## config.mk

```make
export PLATFORM = asap7
export DESIGN_NAME = mem_arbiter
export DESIGN_NICKNAME = d
export VERILOG_FILES = /design/src/rtl/cpu_types_pkg.sv /design/src/rtl/mem_arbiter.sv
export SDC_FILE = /design/constraint.sdc
export NUM_CORES = 1
export LEC_CHECK = 0
export BUFFER_PORTS_ARGS = -buffer_cell BUFx4_ASAP7_75t_R
export CORE_ASPECT_RATIO = 1.4
export CORE_MARGIN = 0.5
export CORE_UTILIZATION = 31
export CORNER = BC
export CTS_CLUSTER_DIAMETER = 5
export CTS_CLUSTER_SIZE = 16
export DETAILED_ROUTE_END_ITERATION = 7
export PLACE_DENSITY = 0.82
export SETUP_SLACK_MARGIN = 10.0
export SLEW_MARGIN = 5
export SYNTH_ARGS = -nofsm -noshare
export SYNTH_HDL_FRONTEND = slang
export SYNTH_SLANG_ARGS = --single-unit
```

## constraint.sdc

```tcl
# times in ps, capacitances in fF
create_clock -name CLK -period 180 [get_ports CLK]
set_input_delay 0 -clock CLK [delete_from_list [all_inputs] [get_ports CLK]]
set_output_delay 0 -clock CLK [all_outputs]
set_load 10 [all_outputs]
```

## src/rtl/cpu_types_pkg.sv

```systemverilog
// cpu_types_pkg
//   Shared CPU types used by the memory arbiter and its neighbours.
//   - word_t      : 32-bit machine word
//   - ramstate_t  : status reported by the RAM model each cycle
//   - arbstate_t  : mem_arbiter FSM state (also exported on its debug port)
//   - ARB_CNT_W   : width of the arbiter grant timer
package cpu_types_pkg;

   localparam int WORD_W    = 32;
   localparam int ARB_CNT_W = 8;

   typedef logic [WORD_W-1:0] word_t;

   typedef enum logic [1:0] {
      FREE   = 2'd0,
      BUSY   = 2'd1,
      ACCESS = 2'd2,
      ERROR  = 2'd3
   } ramstate_t;

   typedef enum logic [1:0] {
      IDLE = 2'd0,
      IGNT = 2'd1,
      DGNT = 2'd2
   } arbstate_t;

endpackage

```

## src/rtl/mem_arbiter.sv

```systemverilog
// mem_arbiter
//   Serialises instruction-fetch and data requests onto the single-ported
//   system RAM, one transaction at a time, and returns per-requester waits.
//   Flags RAM errors and grants that stay open too long (sticky memerr).
//
// Ports
//   CLK, nRST               clock, asynchronous active-low reset
//   iREN, iaddr             instruction read request / address
//   iwait, iload            instruction not-done flag / read data
//   dREN, dWEN, daddr,      data read / write request, address,
//   dstore                  write value
//   dwait, dload            data not-done flag / read data
//   ramREN, ramWEN,         RAM strobes, address, write data
//   ramaddr, ramstore
//   ramload, ramstate       RAM read data / RAM status
//   memerr                  sticky error flag (cleared only by reset)
//   arbstate                debug: current FSM state
//
// Handshake: a requester holds its enable until its wait goes low. Wait low
// happens combinationally in the grant cycle where ramstate == ACCESS; read
// data (iload/dload) is only meaningful in that cycle. Every grant returns
// to IDLE before the next grant, so a requester still holding its enable in
// its completion cycle is never issued twice.
//
// Configuration
//   MEM_ARB_ROUND_ROBIN_EN  when defined, simultaneous requests seen in IDLE
//                           alternate using a last-grant register; otherwise
//                           data always wins.
module mem_arbiter
   import cpu_types_pkg::*;
#(
   parameter int WAIT_LIMIT = 16
) (
   input  logic        CLK,
   input  logic        nRST,
   input  logic        iREN,
   input  word_t       iaddr,
   output logic        iwait,
   output word_t       iload,
   input  logic        dREN,
   input  logic        dWEN,
   input  word_t       daddr,
   input  word_t       dstore,
   output logic        dwait,
   output word_t       dload,
   output logic        ramREN,
   output logic        ramWEN,
   output word_t       ramaddr,
   output word_t       ramstore,
   input  word_t       ramload,
   input  ramstate_t   ramstate,
   output logic        memerr,
   output arbstate_t   arbstate
);

   localparam logic [ARB_CNT_W-1:0] LIMIT_C = ARB_CNT_W'(WAIT_LIMIT);

   arbstate_t              state, nxt_state;
   logic [ARB_CNT_W-1:0]   cnt, cnt_inc;
   logic                   dreq;
   logic                   pick_d;
   logic                   in_grant;

   assign dreq     = dREN | dWEN;
   assign in_grant = (state != IDLE);
   assign arbstate = state;

   // Read data is a straight passthrough; the waits say when it is valid.
   assign iload = ramload;
   assign dload = ramload;

`ifdef MEM_ARB_ROUND_ROBIN_EN
   // last_d: 1 = last grant went to data, 0 = instruction.
   logic last_d;

   always_ff @(posedge CLK or negedge nRST) begin
      if (!nRST) begin
         last_d <= 1'b0;
      end else if (state == IDLE && nxt_state != IDLE) begin
         last_d <= (nxt_state == DGNT);
      end
   end

   // Data wins unless the instruction side is also waiting and data had
   // the previous grant.
   assign pick_d = dreq & (~iREN | ~last_d);
`else
   assign pick_d = dreq;
`endif

   // State register
   always_ff @(posedge CLK or negedge nRST) begin
      if (!nRST) begin
         state <= IDLE;
      end else begin
         state <= nxt_state;
      end
   end

   // Next-state logic
   always_comb begin
      nxt_state = state;
      case (state)
         IDLE: begin
            if (pick_d) begin
               nxt_state = DGNT;
            end else if (iREN) begin
               nxt_state = IGNT;
            end
         end
         // Completion or a dropped request both close the grant.
         IGNT: begin
            if (!iREN || ramstate == ACCESS) begin
               nxt_state = IDLE;
            end
         end
         DGNT: begin
            if (!dreq || ramstate == ACCESS) begin
               nxt_state = IDLE;
            end
         end
         default: nxt_state = IDLE;
      endcase
   end

   // Output mux. Strobes follow the live request inputs so that a requester
   // dropping its enable mid-grant stops driving the RAM in that cycle.
   always_comb begin
      ramREN   = 1'b0;
      ramWEN   = 1'b0;
      ramaddr  = '0;
      ramstore = '0;
      iwait    = 1'b1;
      dwait    = 1'b1;
      case (state)
         IGNT: begin
            ramaddr = iaddr;
            ramREN  = iREN;
            if (ramstate == ACCESS) begin
               iwait = 1'b0;
            end
         end
         DGNT: begin
            ramaddr  = daddr;
            ramstore = dstore;
            // A write takes precedence over a read raised at the same time.
            ramWEN   = dWEN;
            ramREN   = dREN & ~dWEN;
            if (ramstate == ACCESS) begin
               dwait = 1'b0;
            end
         end
         default: ;
      endcase
   end

   // Grant timer, saturating. Held at zero in IDLE so every grant starts
   // counting from zero; after the Nth grant cycle it holds N.
   assign cnt_inc = (cnt == '1) ? cnt : cnt + 1'b1;

   always_ff @(posedge CLK or negedge nRST) begin
      if (!nRST) begin
         cnt    <= '0;
         memerr <= 1'b0;
      end else begin
         if (in_grant) begin
            cnt <= cnt_inc;
         end else begin
            cnt <= '0;
         end
         // ERROR keeps the grant open for a retry but is remembered here;
         // likewise a grant reaching WAIT_LIMIT cycles without ACCESS.
         if (in_grant &&
             (ramstate == ERROR ||
              (ramstate != ACCESS && cnt_inc >= LIMIT_C))) begin
            memerr <= 1'b1;
         end
      end
   end

endmodule

```

## asap7_excerpts/config.mk

```make
# From asap7/config.mk (excerpt)
# A value set with ?= is a default, which the design's own settings replace.
export DONT_USE_CELLS          = *x1p*_ASAP7* *xp*_ASAP7*
export DONT_USE_CELLS          += SDF* ICG*
export MIN_ROUTING_LAYER       ?= M2
export MIN_CLK_ROUTING_LAYER   ?= M4
export MAX_ROUTING_LAYER       ?= M7
```

## asap7_excerpts/tech.lef

```lef
# From asap7/lef/asap7_tech_1x_201209.lef (excerpt)
LAYER M2
  TYPE ROUTING ;
  DIRECTION HORIZONTAL ;
  WIDTH 0.018 ;
  PITCH 0.045 0.036 ;
END M2
LAYER M3
  TYPE ROUTING ;
  DIRECTION VERTICAL ;
  PITCH 0.036 ;
  WIDTH 0.018 ;
END M3
LAYER M4
  TYPE ROUTING ;
  DIRECTION HORIZONTAL ;
  PITCH 0.048 ;
  WIDTH 0.024 ;
END M4
LAYER M5
  TYPE ROUTING ;
  DIRECTION VERTICAL ;
  PITCH 0.048 ;
  WIDTH 0.024 ;
END M5
LAYER M6
  TYPE ROUTING ;
  DIRECTION HORIZONTAL ;
  PITCH 0.064 ;
  WIDTH 0.032 ;
END M6
LAYER M7
  TYPE ROUTING ;
  DIRECTION VERTICAL ;
  PITCH 0.064 ;
  WIDTH 0.032 ;
  TYPE ROUTING ;
  DIRECTION VERTICAL ;
END M7
# From asap7/lef/asap7sc7p5t_28_R_1x_220121a.lef (excerpt)
SITE asap7sc7p5t
  CLASS CORE ;
  SIZE 0.054 BY 0.270 ;
END asap7sc7p5t
```

## asap7_excerpts/setRC.tcl

```tcl
# From asap7/setRC.tcl (excerpt)
# Resistance in kohm and capacitance in fF, per um of wire. Final timing uses extracted values instead.
set_layer_rc -layer M2 -resistance 4.62311E-02 -capacitance 1.84542E-01
set_layer_rc -layer M3 -resistance 3.63251E-02 -capacitance 1.53955E-01
set_layer_rc -layer M4 -resistance 2.03083E-02 -capacitance 1.89434E-01
set_layer_rc -layer M5 -resistance 1.93005E-02 -capacitance 1.71593E-01
set_layer_rc -layer M6 -resistance 1.18619E-02 -capacitance 1.76146E-01
set_layer_rc -layer M7 -resistance 1.25311E-02 -capacitance 1.47030E-01
set_wire_rc -signal -resistance 3.23151E-02 -capacitance 1.73323E-01
set_wire_rc -clock -resistance 5.13971E-02 -capacitance 1.44549E-01
```

## asap7_excerpts/cells.lib

```liberty
/* An excerpt, not the whole library; the values are those that the flow read. Cells: for some kinds
   of gate, the type with the most instances after synthesis of the first run. Some cells of the
   worst setup path after layout of the first run are included. Some of that path's arcs have their
   delay table, in full. Of an arc's conditions, only those that set its delay on the path are kept.
   All files have the units and conditions of the first. Other cells, attributes and tables are
   omitted. */
/* asap7/lib/NLDM/asap7sc7p5t_AO_RVT_FF_nldm_211120.lib.gz */
library (asap7sc7p5t_AO_RVT_FF_nldm_211120) {
  delay_model : table_lookup;
  capacitive_load_unit (1,ff);
  leakage_power_unit : "1pW";
  time_unit : "1ps";
  voltage_unit : "1V";
  nom_temperature : 0;
  nom_voltage : 0.77;
  operating_conditions (PVT_0P77V_0C) {
    process : 1;
    temperature : 0;
    voltage : 0.77;
  }
  lu_table_template (delay_template_7x7_x1) {
    variable_1 : input_net_transition;
    variable_2 : total_output_net_capacitance;
  }
  cell (AO22x1_ASAP7_75t_R) {
    area : 0.13122;
    leakage_power () {
      value : 71.8776;
    }
    pin (Y) {
      direction : output;
      function : "(A1 * A2) + (B1 * B2)";
      max_capacitance : 46.08;
    }
    pin (A1) {
      direction : input;
      capacitance : 0.415121;
      rise_capacitance : 0.415121;
      fall_capacitance : 0.414887;
    }
    pin (A2) {
      direction : input;
      capacitance : 0.451093;
      rise_capacitance : 0.445555;
      fall_capacitance : 0.451093;
    }
    pin (B1) {
      direction : input;
      capacitance : 0.439486;
      rise_capacitance : 0.439486;
      fall_capacitance : 0.434294;
    }
    pin (B2) {
      direction : input;
      capacitance : 0.466129;
      rise_capacitance : 0.466129;
      fall_capacitance : 0.465552;
    }
  }
  cell (AO32x1_ASAP7_75t_R) {
    area : 0.11664;
    pin (Y) {
      direction : output;
      function : "(A1 * A2 * A3) + (B1 * B2)";
      max_capacitance : 46.08;
      timing () {
        related_pin : "A3";
        timing_sense : positive_unate;
        timing_type : combinational;
        when : "(A1 * A2 * B1 * !B2)";
        cell_fall (delay_template_7x7_x1) {
          index_1 ("5, 10, 20, 40, 80, 160, 320");
          index_2 ("0.72, 1.44, 2.88, 5.76, 11.52, 23.04, 46.08");
          values ( \
            "21.8081, 24.2785, 28.3827, 35.6179, 49.2174, 75.9491, 129.232", \
            "22.9858, 25.4616, 29.5861, 36.8245, 50.4345, 77.1681, 130.447", \
            "25.3954, 27.8719, 31.988, 39.2396, 52.8307, 79.5636, 132.841", \
            "29.5732, 32.0633, 36.2529, 43.5279, 57.1283, 83.8606, 137.139", \
            "36.1742, 38.8419, 43.1367, 50.5212, 64.1755, 90.9716, 144.233", \
            "46.1732, 49.0263, 53.5433, 61.1223, 74.923, 101.74, 155.126", \
            "62.4697, 65.6194, 70.5997, 78.5786, 92.414, 119.303, 172.698" \
          );
        }
      }
    }
    pin (A1) {
      direction : input;
      capacitance : 0.555933;
      rise_capacitance : 0.551033;
      fall_capacitance : 0.555933;
    }
    pin (A2) {
      direction : input;
      capacitance : 0.469737;
      rise_capacitance : 0.469737;
      fall_capacitance : 0.466388;
    }
    pin (A3) {
      direction : input;
      capacitance : 0.517448;
      rise_capacitance : 0.517448;
      fall_capacitance : 0.513832;
    }
    pin (B1) {
      direction : input;
      capacitance : 0.485909;
      rise_capacitance : 0.485159;
      fall_capacitance : 0.485909;
    }
    pin (B2) {
      direction : input;
      capacitance : 0.443089;
      rise_capacitance : 0.443089;
      fall_capacitance : 0.437955;
    }
  }
}
/* asap7/lib/NLDM/asap7sc7p5t_INVBUF_RVT_FF_nldm_220122.lib.gz */
library (asap7sc7p5t_INVBUF_RVT_FF_nldm_211120) {
  lu_table_template (delay_template_7x7_x1) {
    variable_1 : input_net_transition;
    variable_2 : total_output_net_capacitance;
  }
  cell (BUFx2_ASAP7_75t_R) {
    area : 0.0729;
    leakage_power () {
      value : 86.9786;
    }
    pin (Y) {
      direction : output;
      function : "A";
      max_capacitance : 92.16;
    }
    pin (A) {
      direction : input;
      capacitance : 0.577042;
      rise_capacitance : 0.577042;
      fall_capacitance : 0.576706;
    }
  }
  cell (BUFx4_ASAP7_75t_R) {
    area : 0.10206;
    pin (Y) {
      direction : output;
      function : "A";
      max_capacitance : 184.32;
      timing () {
        related_pin : "A";
        timing_sense : positive_unate;
        timing_type : combinational;
        cell_fall (delay_template_7x7_x1) {
          index_1 ("5, 10, 20, 40, 80, 160, 320");
          index_2 ("2.88, 5.76, 11.52, 23.04, 46.08, 92.16, 184.32");
          values ( \
            "18.9473, 21.5124, 25.7711, 33.1743, 46.9534, 73.9535, 127.789", \
            "20.4529, 23.065, 27.3391, 34.754, 48.5328, 75.5265, 129.343", \
            "23.9217, 26.5185, 30.7907, 38.1769, 51.9492, 78.9506, 132.736", \
            "30.1347, 32.7855, 37.0947, 44.4477, 58.1987, 85.1778, 138.958", \
            "38.9961, 41.8456, 46.309, 53.9355, 67.826, 94.7909, 148.461", \
            "51.3636, 54.4924, 59.4302, 67.4496, 81.4959, 108.576, 162.229", \
            "68.7158, 72.2414, 77.7109, 86.2596, 100.606, 127.462, 180.908" \
          );
        }
      }
    }
    pin (A) {
      direction : input;
      capacitance : 0.581966;
      rise_capacitance : 0.581966;
      fall_capacitance : 0.581489;
    }
  }
}
/* asap7/lib/NLDM/asap7sc7p5t_SIMPLE_RVT_FF_nldm_211120.lib.gz */
library (asap7sc7p5t_SIMPLE_RVT_FF_nldm_250407) {
  cell (AND3x1_ASAP7_75t_R) {
    area : 0.08748;
    cell_leakage_power : 64.4823;
    leakage_power () {
      value : 64.4823;
    }
    pin (Y) {
      direction : output;
      function : "(A * B * C)";
      max_capacitance : 46.08;
    }
    pin (A) {
      direction : input;
      capacitance : 0.653322;
      rise_capacitance : 0.652422;
      fall_capacitance : 0.653322;
    }
    pin (B) {
      direction : input;
      capacitance : 0.612447;
      rise_capacitance : 0.612447;
      fall_capacitance : 0.601276;
    }
    pin (C) {
      direction : input;
      capacitance : 0.645417;
      rise_capacitance : 0.645417;
      fall_capacitance : 0.633478;
    }
  }
}
/* asap7/lib/NLDM/asap7sc7p5t_SEQ_RVT_FF_nldm_220123.lib */
library (asap7sc7p5t_SEQ_RVT_FF_nldm_220123) {
  cell (DFFASRHQNx1_ASAP7_75t_R) {
    area : 0.37908;
    leakage_power () {
      value : 190.671;
    }
    pin (QN) {
      direction : output;
      function : "IQN";
      max_capacitance : 46.08;
    }
    pin (CLK) {
      direction : input;
      capacitance : 0.503152;
      rise_capacitance : 0.503152;
      fall_capacitance : 0.502958;
    }
    pin (D) {
      direction : input;
      capacitance : 0.623429;
      rise_capacitance : 0.623429;
      fall_capacitance : 0.620511;
    }
    pin (RESETN) {
      direction : input;
      capacitance : 0.802909;
      rise_capacitance : 0.802909;
      fall_capacitance : 0.800303;
    }
    pin (SETN) {
      direction : input;
      capacitance : 1.16446;
      rise_capacitance : 1.16211;
      fall_capacitance : 1.16446;
    }
    ff (IQN,IQNN) {
      clear : "!SETN";
      clocked_on : "CLK";
      next_state : "!D";
      preset : "!RESETN";
    }
  }
}
```

* Word-level counts from Yosys, hierarchy flattened
Index checks and enable logic that the tools add are counted.
** Operators by class
- Equal/unequal tests :: 9
- Reduce and logical (&&, ||, !) cells :: 10
- $lt $le $gt $ge :: 1
- Add/sub/neg operators :: 1
- Bitwise gates (word level) :: 3
- Mux-type cells :: 14
** Operators with widths (count)
- 32-bit case mux with 2 select lines :: 1
- 32-bit 2-to-1 mux :: 1
- 8-bit 2-to-1 mux :: 2
- 8-bit by 1-bit adder with 8-bit output (second input constant) :: 1
- 8-bit equality test (second input constant) :: 1
- 8-bit by 5-bit greater-or-equal comparator with 1-bit output (second input constant) :: 1
- 2-bit 2-to-1 mux :: 4
- 2-bit equality test (second input constant) :: 3
- 2-bit != test (second input constant) :: 3
- 2-bit case mux with 3 select lines :: 1
- 1-bit 2-to-1 mux :: 4
- 1-bit logical OR :: 3
- 3-bit != test (second input constant) :: 1
- 3-bit AND reduction :: 1
- 2-bit by 1-bit equality test with 1-bit output (second input constant) :: 1
- 1-bit logical AND :: 2
- 1-bit logical NOT :: 2
- 2-bit logical NOT :: 1
- 1-bit case mux with 2 select lines :: 1
- 2-bit nonzero test :: 1
- 1-bit bitwise AND :: 1
- 1-bit inverter :: 1
- 1-bit bitwise OR :: 1
** Word-level totals
- Input port bits :: 135
- Output and inout bits :: 135
- Bits in registers :: 11

* Longest topological paths before layout
Gate-level depths: netlist of the first run.
- Depth after elaboration :: 6
- Depth in mapped cells :: 4
- Mapped depth without buffers :: 3

* Least setup slack after synthesis of the first run
Ideal clock, no wire load.
- Path kind :: reg2out
- Start point :: register state[0], in the netlist arbstate[0]
- End point :: output ramaddr[22]
- Cell stages (with the launch flop) :: 5
- Arrival time :: 170.5 ps
- Path slack :: 9.5 ps
- Path through :: DFFASRHQNx1 > INVx1 > AND2x2 > BUFx2 > AO22x1
** On the way
- Word-level cells in the longest chain between the ends :: 2
- Elaborated cells between the ends (all ways) :: 3
- Classes of those cells :: eq/ne (2); mux (1)
** RTL lines
- start: declaration :: line mem_arbiter.sv:58 : arbstate_t state, nxt_state;
- start signal: assignment :: line mem_arbiter.sv:96 : state <= nxt_state;
- 2-bit equality test / 2-bit by 1-bit equality test with 1-bit output (equally long branches) :: line mem_arbiter.sv:135 : case (state)
- 32-bit case mux with 2 select lines * :: line mem_arbiter.sv:135
- end: declaration :: line mem_arbiter.sv:48 : output word_t ramaddr,
Every way passes the cells marked *; elsewhere a longest branch is shown, timed or not.

* Worst setup path in the final report of the first run
- Start point :: register state[0], in the netlist arbstate[0]
- End point :: output ramREN
** On the way
- Word-level cells in the longest chain between the ends :: 2
- Elaborated cells between the ends (all ways) :: 3
- Classes of those cells :: eq/ne (2); mux (1)
** RTL lines
- 2-bit equality test / 2-bit by 1-bit equality test with 1-bit output (equally long branches) :: line mem_arbiter.sv:135
- 1-bit case mux with 2 select lines * :: line mem_arbiter.sv:135
- end: declaration :: line mem_arbiter.sv:46 : output logic ramREN,
Marked as above.

* The excerpt's cells in the synthesized netlist of the first run
** Cells by type
- BUFx2 :: count 78, area of all instances 5.686 um2
- AND3x1 :: count 35, area of all instances 3.062 um2
- AO22x1 :: count 32, area of all instances 4.199 um2
- DFFASRHQNx1 :: count 11, area of all instances 4.170 um2
- AO32x1 :: count 1, area of all instances 0.117 um2
- other types (22) :: count 47, area of all instances 4.316 um2
- total :: count 204, area of all instances 21.549 um2

* Worst setup path after layout of the first run, arc by arc
With extracted wires. A load is pins plus wire; the timer also models wire resistance, so a delay can differ from the table's value at that load.
** Launch
- Path kind :: reg2out
- Clock arrival at the launching flip-flop :: 30.2 ps
** Arc by arc
- DFFASRHQNx1 :: timing arc CLK -> QN, transitions rise -> fall, wire delay to the input 0.0 ps, input transition 16.7 ps, fanout 4, output load 4.66 fF, arc delay 56.0 ps
- AND2x6 :: timing arc B -> Y, transitions fall -> fall, wire delay to the input 0.2 ps, input transition 37.3 ps, fanout 34, output load 21.01 fF, arc delay 32.3 ps
- AO32x1 :: timing arc A3 -> Y, transitions fall -> fall, wire delay to the input 1.6 ps, input transition 26.3 ps, fanout 1, output load 0.74 fF, arc delay 26.8 ps
- BUFx4 :: timing arc A -> Y, transitions fall -> fall, wire delay to the input 0.1 ps, input transition 8.8 ps, fanout 1, output load 10.16 fF, arc delay 25.5 ps
** End of the path
- Arrival time :: 173.4 ps
- Data required time :: 180.0 ps
- Path slack :: 6.6 ps

==> flow_metrics.env, run 1 <==
export IMPL_clock_path_buffers=2
export IMPL_cts_root_buf="BUFx2"
export IMPL_grt_max_degree=37
export IMPL_clk_pin_slew_worst_paths_ps=17
export IMPL_diodes=0
export IMPL_htree_levels=1
export IMPL_coreArea_sq_um=67.71
export IMPL_tightest_slew_ps=49.13
export IMPL_cts_tree="done"
export IMPL_dpl_cell_area_sq_um=36.45
export IMPL_wl_per_cell_um=1.869
export IMPL_end_kind="output pin"
export IMPL_drtIter0Drc=37
export IMPL_cap_violations=0
export IMPL_cp_required_ps=180
export IMPL_track_usage=0.1010
export IMPL_fmax_mhz=5767
export IMPL_grt_pass1_wl_mm=1.161
export IMPL_power_density_mw_per_mm2=17390
export IMPL_max_slew_margin=0.8465
export IMPL_drv_slew=0
export IMPL_cp_data_arrival_time_ps=173
export IMPL_route_detailed_drc=0
export IMPL_startpoint_type="flip-flop"
export IMPL_fin_area_sq_um=39.37
export IMPL_clkSinkCount=11
export IMPL_r2r_start="cnt[4]$_DFF_PN0_"
export IMPL_fp_dieW_um=8.046
export IMPL_crit_path_start="arbstate[0]$_DFFE_PN0P_"
export IMPL_skew_ps=2.245
export IMPL_gp_congestion=0.5400
export IMPL_synth_cells=204
export IMPL_status="completed"
export IMPL_rows=36
export IMPL_yosysUniqueCellTypes=27
export IMPL_hpwl_um=616.2
export IMPL_synthArstFlopShare=1.000
export IMPL_fin_cells=404
export IMPL_tns_ps=0
export IMPL_postRouteAntennaNets=0
export IMPL_synth_warnings=1
export IMPL_grt_setup_unrepaired="true"
export IMPL_cp_max_fo=34
export IMPL_vias_per_cell=6.146
export IMPL_fillCellCount=366
export IMPL_netlist_area_leader_share=0.2639
export IMPL_worstSetupPathType="flip-flop to output pin"
export IMPL_ff2ff_path_depth=3
export IMPL_dieArea_sq_um=87.41
export IMPL_die_y_um=10.86
export IMPL_ir_drop_mv=4.044
export IMPL_synthToLayoutAreaGrowth_pct=82.68
export IMPL_synth_largest_area_cell="BUFx2"
export IMPL_hp_start="ramload[28]"
export IMPL_nets=468
export IMPL_final_period_utilization=0.9633
export IMPL_io_buffers=173
export IMPL_fin_total_pwr_uw=684.7
export IMPL_drive_gt1_frac=0.6325
export IMPL_yosysSeqAreaShare=0.1935
export IMPL_reg2reg_setup_slack_ps=18
export IMPL_synthFlopType="DFFASRHQNx1"
export IMPL_setup_viol=0
export IMPL_overflow=0
export IMPL_start_util=0.3183
export IMPL_cellLeakagePower_uw=0.02517
export IMPL_synth_area_sq_um=21.55
export IMPL_dr_total_vias=2483
export IMPL_wl_um=755
export IMPL_ys_seq_elements=11
export IMPL_grt_pass1_vias=2455
export IMPL_dp_cells=386
export IMPL_min_path_cells=0
export IMPL_dr_pass1_iters=3
export IMPL_final_cell_mix="BUFx4, AND3x1, AO22x1, BUFx6f"
export IMPL_cts_made_buffers=3
export IMPL_synth_area_top_cells="BUFx2, AO22x1, DFFASRHQNx1"
export IMPL_final_common_cell="BUFx4"
export IMPL_synth_avg_cell_area_sq_um=0.1056
export IMPL_clk_latency_ps=30
export IMPL_ios=270
export IMPL_hold_class="input pin to output pin"
export IMPL_finalHoldViolations=0
export IMPL_period_needed_ps=173.4
power breakdown:
group | switching, uW | leakage (uW) | total [uW] | internal (uW)
logic | 283 | 0.0236 | 511 | 228
registers | 6.97 | 0.00119 | 81.0 | 74.0
clock network | 32.9 | 0.000359 | 92.5 | 59.6
total | 323 | 0.0252 | 685 | 362
final cells by class:
class,instances,area (sq um),area share
timing repair buffer,192,20.32,0.5163
multi-input combinational,106,11.46,0.2911
sequential,11,4.170,0.1059
tap,72,2.100,0.05333
tie,11,0.4811,0.01222
clock buffer,4,0.4520,0.01148
inverter,8,0.3791,0.009630
worst paths after layout:
| check | endpoint |
|---|---|
| min | dload[28] |
| min in group asynchronous | cnt[1]$_DFF_PN0_ |
| min reg2reg | memerr$_DFFE_PN0P_ |
| max | ramREN |
| max in group asynchronous | cnt[2]$_DFF_PN0_ |
| max reg2reg | cnt[2]$_DFF_PN0_ |
cells in the mapped netlist (2+ instances only):
cell type and count:
AND3x1 35, NAND2x1 5, OA21x2 2, OAI21x1 5, AO22x1 32, NOR2x1 5, AND2x2 3, BUFx2 78
OA211x2 2, DFFASRHQNx1 11, INVx1 7, OR3x1 4
worst max-delay path, cell delays in order, from the launching register on:
cell and delay (ps):
DFFASRHQNx1 56, AND2x6 32, AO32x1 27, BUFx4 25
per-stage QoR:
step,hold WS [ps],util,worst slack (ps)
CTS,0.2971,0.5663,7.591
global placement,0.2971,0.5383,14.38
detailed placement,0.2971,0.5383,10.75
floorplan,-16.90,-,18.89
finish,0.3010,0.5814,6.600
global route,0.3327,0.5814,1.594
timing repair:
action	4_1_cts	5_1_grt
pin swaps	0	3
hold endpoints to repair	14	0
resized for setup	25	31
hold buffers	10	0
setup buffers	1	1
gates cloned	1	1
setup endpoints to repair	72	67
registers in the layout, indices dropped and copies added, names as in the netlist:
name      flops
memerr        1
cnt           8
arbstate      2
kinds of logic after synthesis:
kind of cell	after synthesis	synth area share
buffers and inverters	87	0.2876
and+or+nand+nor	59	0.2456
AOI/OAI and AO/OA	45	0.2639
DFF	11	0.1935
xor gates and xnor gates	1	0.007442
other	1	0.002030
routing by layer:
metal,vias to the layer above,track usage,routed length (um)
M6,0,0.002308,1
M5,11,0.07987,99
M4,182,0.06171,131
M2,1156,0.1953,226
M3,231,0.1679,296
M1,903,-,-
M7,-,0,0
No activity file was read; power rests on OpenSTA's default activity.
==> inputs of run 2 (changes only) <==
--- a/constraint.sdc
+++ b/constraint.sdc
@@ -4,2 +4,2 @@
 set_output_delay 0 -clock CLK [all_outputs]
-set_load 10 [all_outputs]
+set_load 1 [all_outputs]
==> run 2 against run 1 <==
Against the previous run: final cell count did not move; core utilization fell by 1.7 points; routed wire length rose by 0.66%; first-iteration DRC count rose by 35%; critical path depth rose by 1; die area did not move; register-to-register slack improved by 2 ps; sequential share of layout area rose by 0.32 points; worst setup slack improved by 8.8 ps; clock power fell by 34%; critical path type unchanged; largest power group unchanged.
==> flow_metrics.env, run 2 (synthesis gave the netlist of run 1 again) <==
export IMPL_clk_pin_slew_worst_paths_ps=15
export IMPL_power_density_mw_per_mm2=11830
export IMPL_end_kind="output pin"
export IMPL_max_stage_delay_ps=46
export IMPL_period_needed_ps=164.6
export IMPL_r2r_end="cnt[7]$_DFF_PN0_"
export IMPL_cap_violations=0
export IMPL_gp_congestion=0.5745
export IMPL_status="completed"
export IMPL_overflow=0
export IMPL_clkSinkCount=11
export IMPL_cp_top_family="buffers and inverters"
export IMPL_r2r_start="cnt[2]$_DFF_PN0_"
export IMPL_fin_ws_ps=15.40
export IMPL_cts_tree="done"
export IMPL_fmax_mhz=6075
export IMPL_ir_drop_mv=2.112
export IMPL_cp_slowest_cell="DFFASRHQNx1"
export IMPL_min_path_cells=0
export IMPL_dr_total_vias=2424
export IMPL_final_period_utilization=0.9145
export IMPL_path_cells="INVx2, BUFx5, AND3x1, BUFx4"
export IMPL_start_util=0.3183
export IMPL_utilization=0.5644
export IMPL_largest_reg_flops=8
export IMPL_wl_um=760
export IMPL_clock_path_buffers=2
export IMPL_nets=468
export IMPL_grt_pass1_vias=2353
export IMPL_postRouteAntennaNets=0
export IMPL_cp_max_fo=35
export IMPL_cts_made_buffers=3
export IMPL_post_place_ws_ps=21.31
export IMPL_max_flop_register="cnt"
export IMPL_cp_data_arrival_time_ps=165
export IMPL_io_buffers=173
export IMPL_final_common_cell="BUFx4"
export IMPL_htree_levels=1
export IMPL_max_slew_margin=0.8462
export IMPL_tightest_slew_ps=49.22
export IMPL_drive_gt1_frac=0.6295
export IMPL_grt_pass1_wl_mm=1.142
export IMPL_diodes=0
export IMPL_grt_max_degree=36
export IMPL_fp_dieW_um=8.046
export IMPL_grt_setup_unrepaired="true"
export IMPL_rows=36
export IMPL_synthToLayoutAreaGrowth_pct=77.34
export IMPL_dieArea_sq_um=87.41
export IMPL_drv_slew=0
export IMPL_tns_ps=0
export IMPL_track_usage=0.1014
export IMPL_reg2reg_setup_slack_ps=20
export IMPL_cp_required_ps=180
export IMPL_route_detailed_drc=0
export IMPL_coreArea_sq_um=67.71
export IMPL_cellLeakagePower_uw=0.02356
export IMPL_clk_latency_ps=30
export IMPL_vias_per_cell=6.000
export IMPL_die_y_um=10.86
export IMPL_ios=270
export IMPL_cts_root_buf="BUFx2"
export IMPL_whs_endpoint="dload[0]"
export IMPL_skew_ps=1.444
export IMPL_dr_pass1_iters=3
export IMPL_worstSetupPathType="flip-flop to output pin"
export IMPL_finalHoldViolations=0
export IMPL_hold_class="input pin to output pin"
export IMPL_fin_hold_ws_ps=0.03053
export IMPL_drtIter0Drc=50
export IMPL_ff2ff_path_depth=3
export IMPL_setup_viol=0
export IMPL_critPathBufInv=3
export IMPL_hpwl_um=617.3
export IMPL_final_cell_mix="BUFx4, AND3x1, AO22x1, BUFx2"
export IMPL_hp_start="ramload[0]"
export IMPL_wl_per_cell_um=1.881
export IMPL_startpoint_type="flip-flop"
==> run 2: cell types whose count changed in the layout (fill, tap and decap cells not counted), moves of 2 or more <==
cell    delta
BUFx10     -2
BUFx4f    -13
BUFx3      +2
BUFx4     +27
BUFx6f    -16
==> run 2: repair_timing <==
item | CTS | global route
cloned | 0 | 1
pin swaps | 0 | 2
setup endpoints to repair | 68 | 57
hold buffers | 10 | 0
endpoints found under the hold margin | 14 | 0
setup buffers | 2 | 2
resized for setup | 3 | 4
==> run 2: worst reg2reg max path: cells and delay by family (launching register included) <==
family / cells / stage delay [ps]
and+or+nand+nor: 2 / 85
AOI/OAI and AO/OA: 1 / 12
DFF: 1 / 51
==> run 2: per-stage QoR <==
step | area (sq um) | power (uW) | instances
finish | 38.21 | 452.0 | 404
global route | 38.21 | 467.0 | 404
CTS | 37.75 | 448.9 | 401
detailed placement | 36.41 | 381.0 | 385
global placement | 36.41 | 379.8 | 385
floorplan | 21.99 | 227.9 | 214
==> run 2: layer usage <==
| metal | vias up | share of wire | wire, um | global-route usage |
|---|---|---|---|---|
| M4 | 153 | 0.21 | 158 | 0.08322 |
| M5 | 21 | 0.10 | 78 | 0.06074 |
| M6 | 0 | 0.0053 | 4 | 0.007692 |
| M2 | 1104 | 0.30 | 231 | 0.1952 |
| M1 | 903 | - | - | - |
| M7 | - | 0 | 0 | 0 |
| M3 | 243 | 0.38 | 286 | 0.1651 |
==> run 2: worst max-delay path by stage <==
| stage | start | to | cells after the start |
|---|---|---|---|
| after CTS | arbstate[1]$_DFFE_PN0P_ | ramstore[20] | 4 |
| after floorplan | cnt[1]$_DFF_PN0_ | cnt[7]$_DFF_PN0_ | 4 |
| final | arbstate[1]$_DFFE_PN0P_ | ramstore[28] | 4 |
| after global routing | arbstate[1]$_DFFE_PN0P_ | ramstore[4] | 4 |
| after detailed placement | arbstate[0]$_DFFE_PN0P_ | ramREN | 4 |
| after global placement | arbstate[0]$_DFFE_PN0P_ | ramREN | 4 |
==> run 2: layout make-up <==
cell class                      instances  area, sq um
Sequential cell                        11        4.170
Tap cell                               72        2.100
Timing Repair Buffer                  192        19.38
Inverter                                8       0.3645
Multi-Input combinational cell        106        11.43
Fill cell                             362        29.50
Tie cell                               11       0.4811
Clock buffer                            4       0.2916
==> run 2: where the power goes <==
part,total [uW],leakage [uW],switching (uW),internal (uW)
Combinational,311,0.0222,98.6,212
Sequential,80.9,0.00119,6.78,74.1
Clock,60.6,0.000174,31.1,29.5
Total,452,0.0236,137,315
==> inputs of run 3 (changes only) <==
- CORE_ASPECT_RATIO: 1.4 -> 0.9
- CORE_UTILIZATION: 31 -> 28
- PLACE_DENSITY: 0.82 -> 0.79
- clock period: 180 -> 150 ps (I/O delays scaled with it)
==> run 3 against run 2 <==
Against the previous run: the run now ends with negative setup slack unresolved; sequential cell count unchanged; routed wire length decreased by 0.79%; clock skew increased by 0.47 ps; register-to-register slack got worse by 19 ps; combinational power increased by 31%; clock power increased by 21%; count of clock-buffer cells in the layout unchanged; sequential share of layout area decreased by 0.35 points.
==> flow_metrics.env, run 3 (synthesis gave the netlist of run 1 again) <==
export IMPL_cp_max_fo=26
export IMPL_final_period_utilization=1.095
export IMPL_startpoint_type="flip-flop"
export IMPL_gp_congestion=0.5226
export IMPL_highest_layer="M6"
export IMPL_drtIter0Drc=30
export IMPL_end_kind="output pin"
export IMPL_clk_latency_ps=30
export IMPL_max_slew_margin=0.8488
export IMPL_fin_cells=399
export IMPL_vias_per_cell=6.216
export IMPL_seq_power_share=0.167
export IMPL_final_common_cell="BUFx4"
export IMPL_fp_dieW_um=10.25
export IMPL_cp_data_arrival_time_ps=164
export IMPL_ff2ff_path_depth=4
export IMPL_critPathBufInv=2
export IMPL_dieArea_sq_um=95.52
export IMPL_comb_power_share=0.706
export IMPL_hold_class="input pin to output pin"
export IMPL_largest_reg_flops=8
export IMPL_wl_m2_um=240
export IMPL_die_y_um=9.322
export IMPL_grt_setup_unrepaired="true"
export IMPL_cp_slowest_cell="DFFASRHQNx1"
export IMPL_cap_violations=0
export IMPL_wl_m3_um=301
export IMPL_start_util=0.2898
export IMPL_cp_top_family="buffers and inverters"
export IMPL_overflow=0
export IMPL_synthToLayoutAreaGrowth_pct=83.16
export IMPL_hpwl_um=599.1
export IMPL_worstSetupPathType="flip-flop to output pin"
export IMPL_clkSinkCount=11
export IMPL_final_cell_mix="BUFx4, AND3x1, AO22x1, BUFx4f, BUFx3"
export IMPL_setup_viol=68
export IMPL_max_stage_delay_ps=53
export IMPL_cts_tree="done"
export IMPL_wl_um=754
export IMPL_ios=270
export IMPL_fillCellCount=382
export IMPL_cp_required_ps=150
export IMPL_track_usage=0.08826
export IMPL_post_place_ws_ps=-0.04012
export IMPL_grt_pass1_wl_mm=1.084
export IMPL_finalHoldViolations=0
export IMPL_clock_path_buffers=2
export IMPL_pwr_share_clk=0.127
export IMPL_dp_cells=379
export IMPL_io_buffers=173
export IMPL_drv_slew=0
export IMPL_cellLeakagePower_uw=0.02540
export IMPL_period_needed_ps=164.2
export IMPL_min_path_cells=0
export IMPL_diodes=0
export IMPL_status="finished, violations left"
export IMPL_cts_root_buf="BUFx2"
export IMPL_postRouteAntennaNets=0
export IMPL_cts_made_buffers=3
export IMPL_wl_m4_um=123
export IMPL_intPower_uw=401.4
export IMPL_dr_pass1_iters=2
export IMPL_fmax_mhz=6089
export IMPL_htree_levels=1
export IMPL_grt_pass1_vias=2396
export IMPL_ir_drop_mv=2.725
export IMPL_clk_pin_slew_worst_paths_ps=15
export IMPL_dr_total_vias=2480
export IMPL_path_cells="BUFx3, AND3x1, BUFx4"
export IMPL_max_flop_register="cnt"
export IMPL_route_detailed_drc=0
export IMPL_worst_path_stages=3
export IMPL_violations="negative setup slack"
export IMPL_wl_per_cell_um=1.890
export IMPL_p_switching_uw=175.2
export IMPL_power_density_mw_per_mm2=14610
export IMPL_tightest_slew_ps=48.39
export IMPL_skew_ps=1.910
export IMPL_nets=475
export IMPL_coreArea_sq_um=74.36
export IMPL_fin_ws_ps=-14.23
export IMPL_tns_ps=-657.2
export IMPL_utilization=0.5308
export IMPL_p_sw_frac=0.3038
export IMPL_grt_max_degree=36
export IMPL_drive_gt1_frac=0.6726
export IMPL_rows=30
-- run 3: changes by cell type in the layout (fill, tap and decap cells not counted), sizes merged --
| cell | before | now |
|---|---|---|
| AND2 | 4 | 6 |
| BUF | 196 | 201 |
-- run 3: cell type report --
class / count / area, sq um / area share
Tap cell: 60 / 1.750 / 0.04433
Clock buffer: 4 / 0.2916 / 0.007388
Tie cell: 11 / 0.4811 / 0.01219
Inverter: 8 / 0.3791 / 0.009605
Timing Repair Buffer: 197 / 20.34 / 0.5153
Sequential cell: 11 / 4.170 / 0.1057
Multi-Input combinational cell: 108 / 12.06 / 0.3055
-- run 3: per-layer routing --
layer | vias to the layer above | GRT usage
M7 | - | 0
M6 | 0 | 0.02206
M5 | 41 | 0.04971
M4 | 152 | 0.03917
M3 | 219 | 0.1499
M2 | 1149 | 0.1869
M1 | 919 | -
-- run 3: timing repair --
action                     in CTS  in global routing
setup endpoints to repair      77                 78
cloned                          1                  2
resized for setup              30                 20
hold endpoints to repair       14                  0
setup buffers                   4                  1
hold buffers                    8                  0
pin swaps                       4                  8
-- run 3: final timing paths --
check | start | to | slack (ps)
min in group asynchronous | nRST | cnt[0]$_DFF_PN0_ | 8
setup reg to reg | cnt[0]$_DFF_PN0_ | cnt[4]$_DFF_PN0_ | 0.04
hold / removal | ramload[3] | iload[3] | 0.03
setup / recovery | arbstate[0]$_DFFE_PN0P_ | ramstore[11] | -14
hold reg to reg | memerr$_DFFE_PN0P_ | memerr$_DFFE_PN0P_ | 40
max in group asynchronous | nRST | arbstate[0]$_DFFE_PN0P_ | 130
-- run 3: power by group through the flow --
stage	Sequential, uW	Clock (uW)	Combinational, uW
global route	96.8	76.5	421
global placement	97.7	0	363
floorplan	103	0	171
CTS	96.1	72.9	393
finish	96.1	73.4	407
detailed placement	97.9	0	365
-- run 3: per-stage QoR --
stage	hold slack (ps)	power (uW)	cell area, sq um
after detailed placement	0.03001	463.0	36.58
after global placement	0.03001	461.0	36.58
after CTS	0.03001	562.0	38.77
after global routing	0.03647	594.1	39.47
after floorplan	-16.90	273.3	21.99
final	0.02536	576.6	39.47
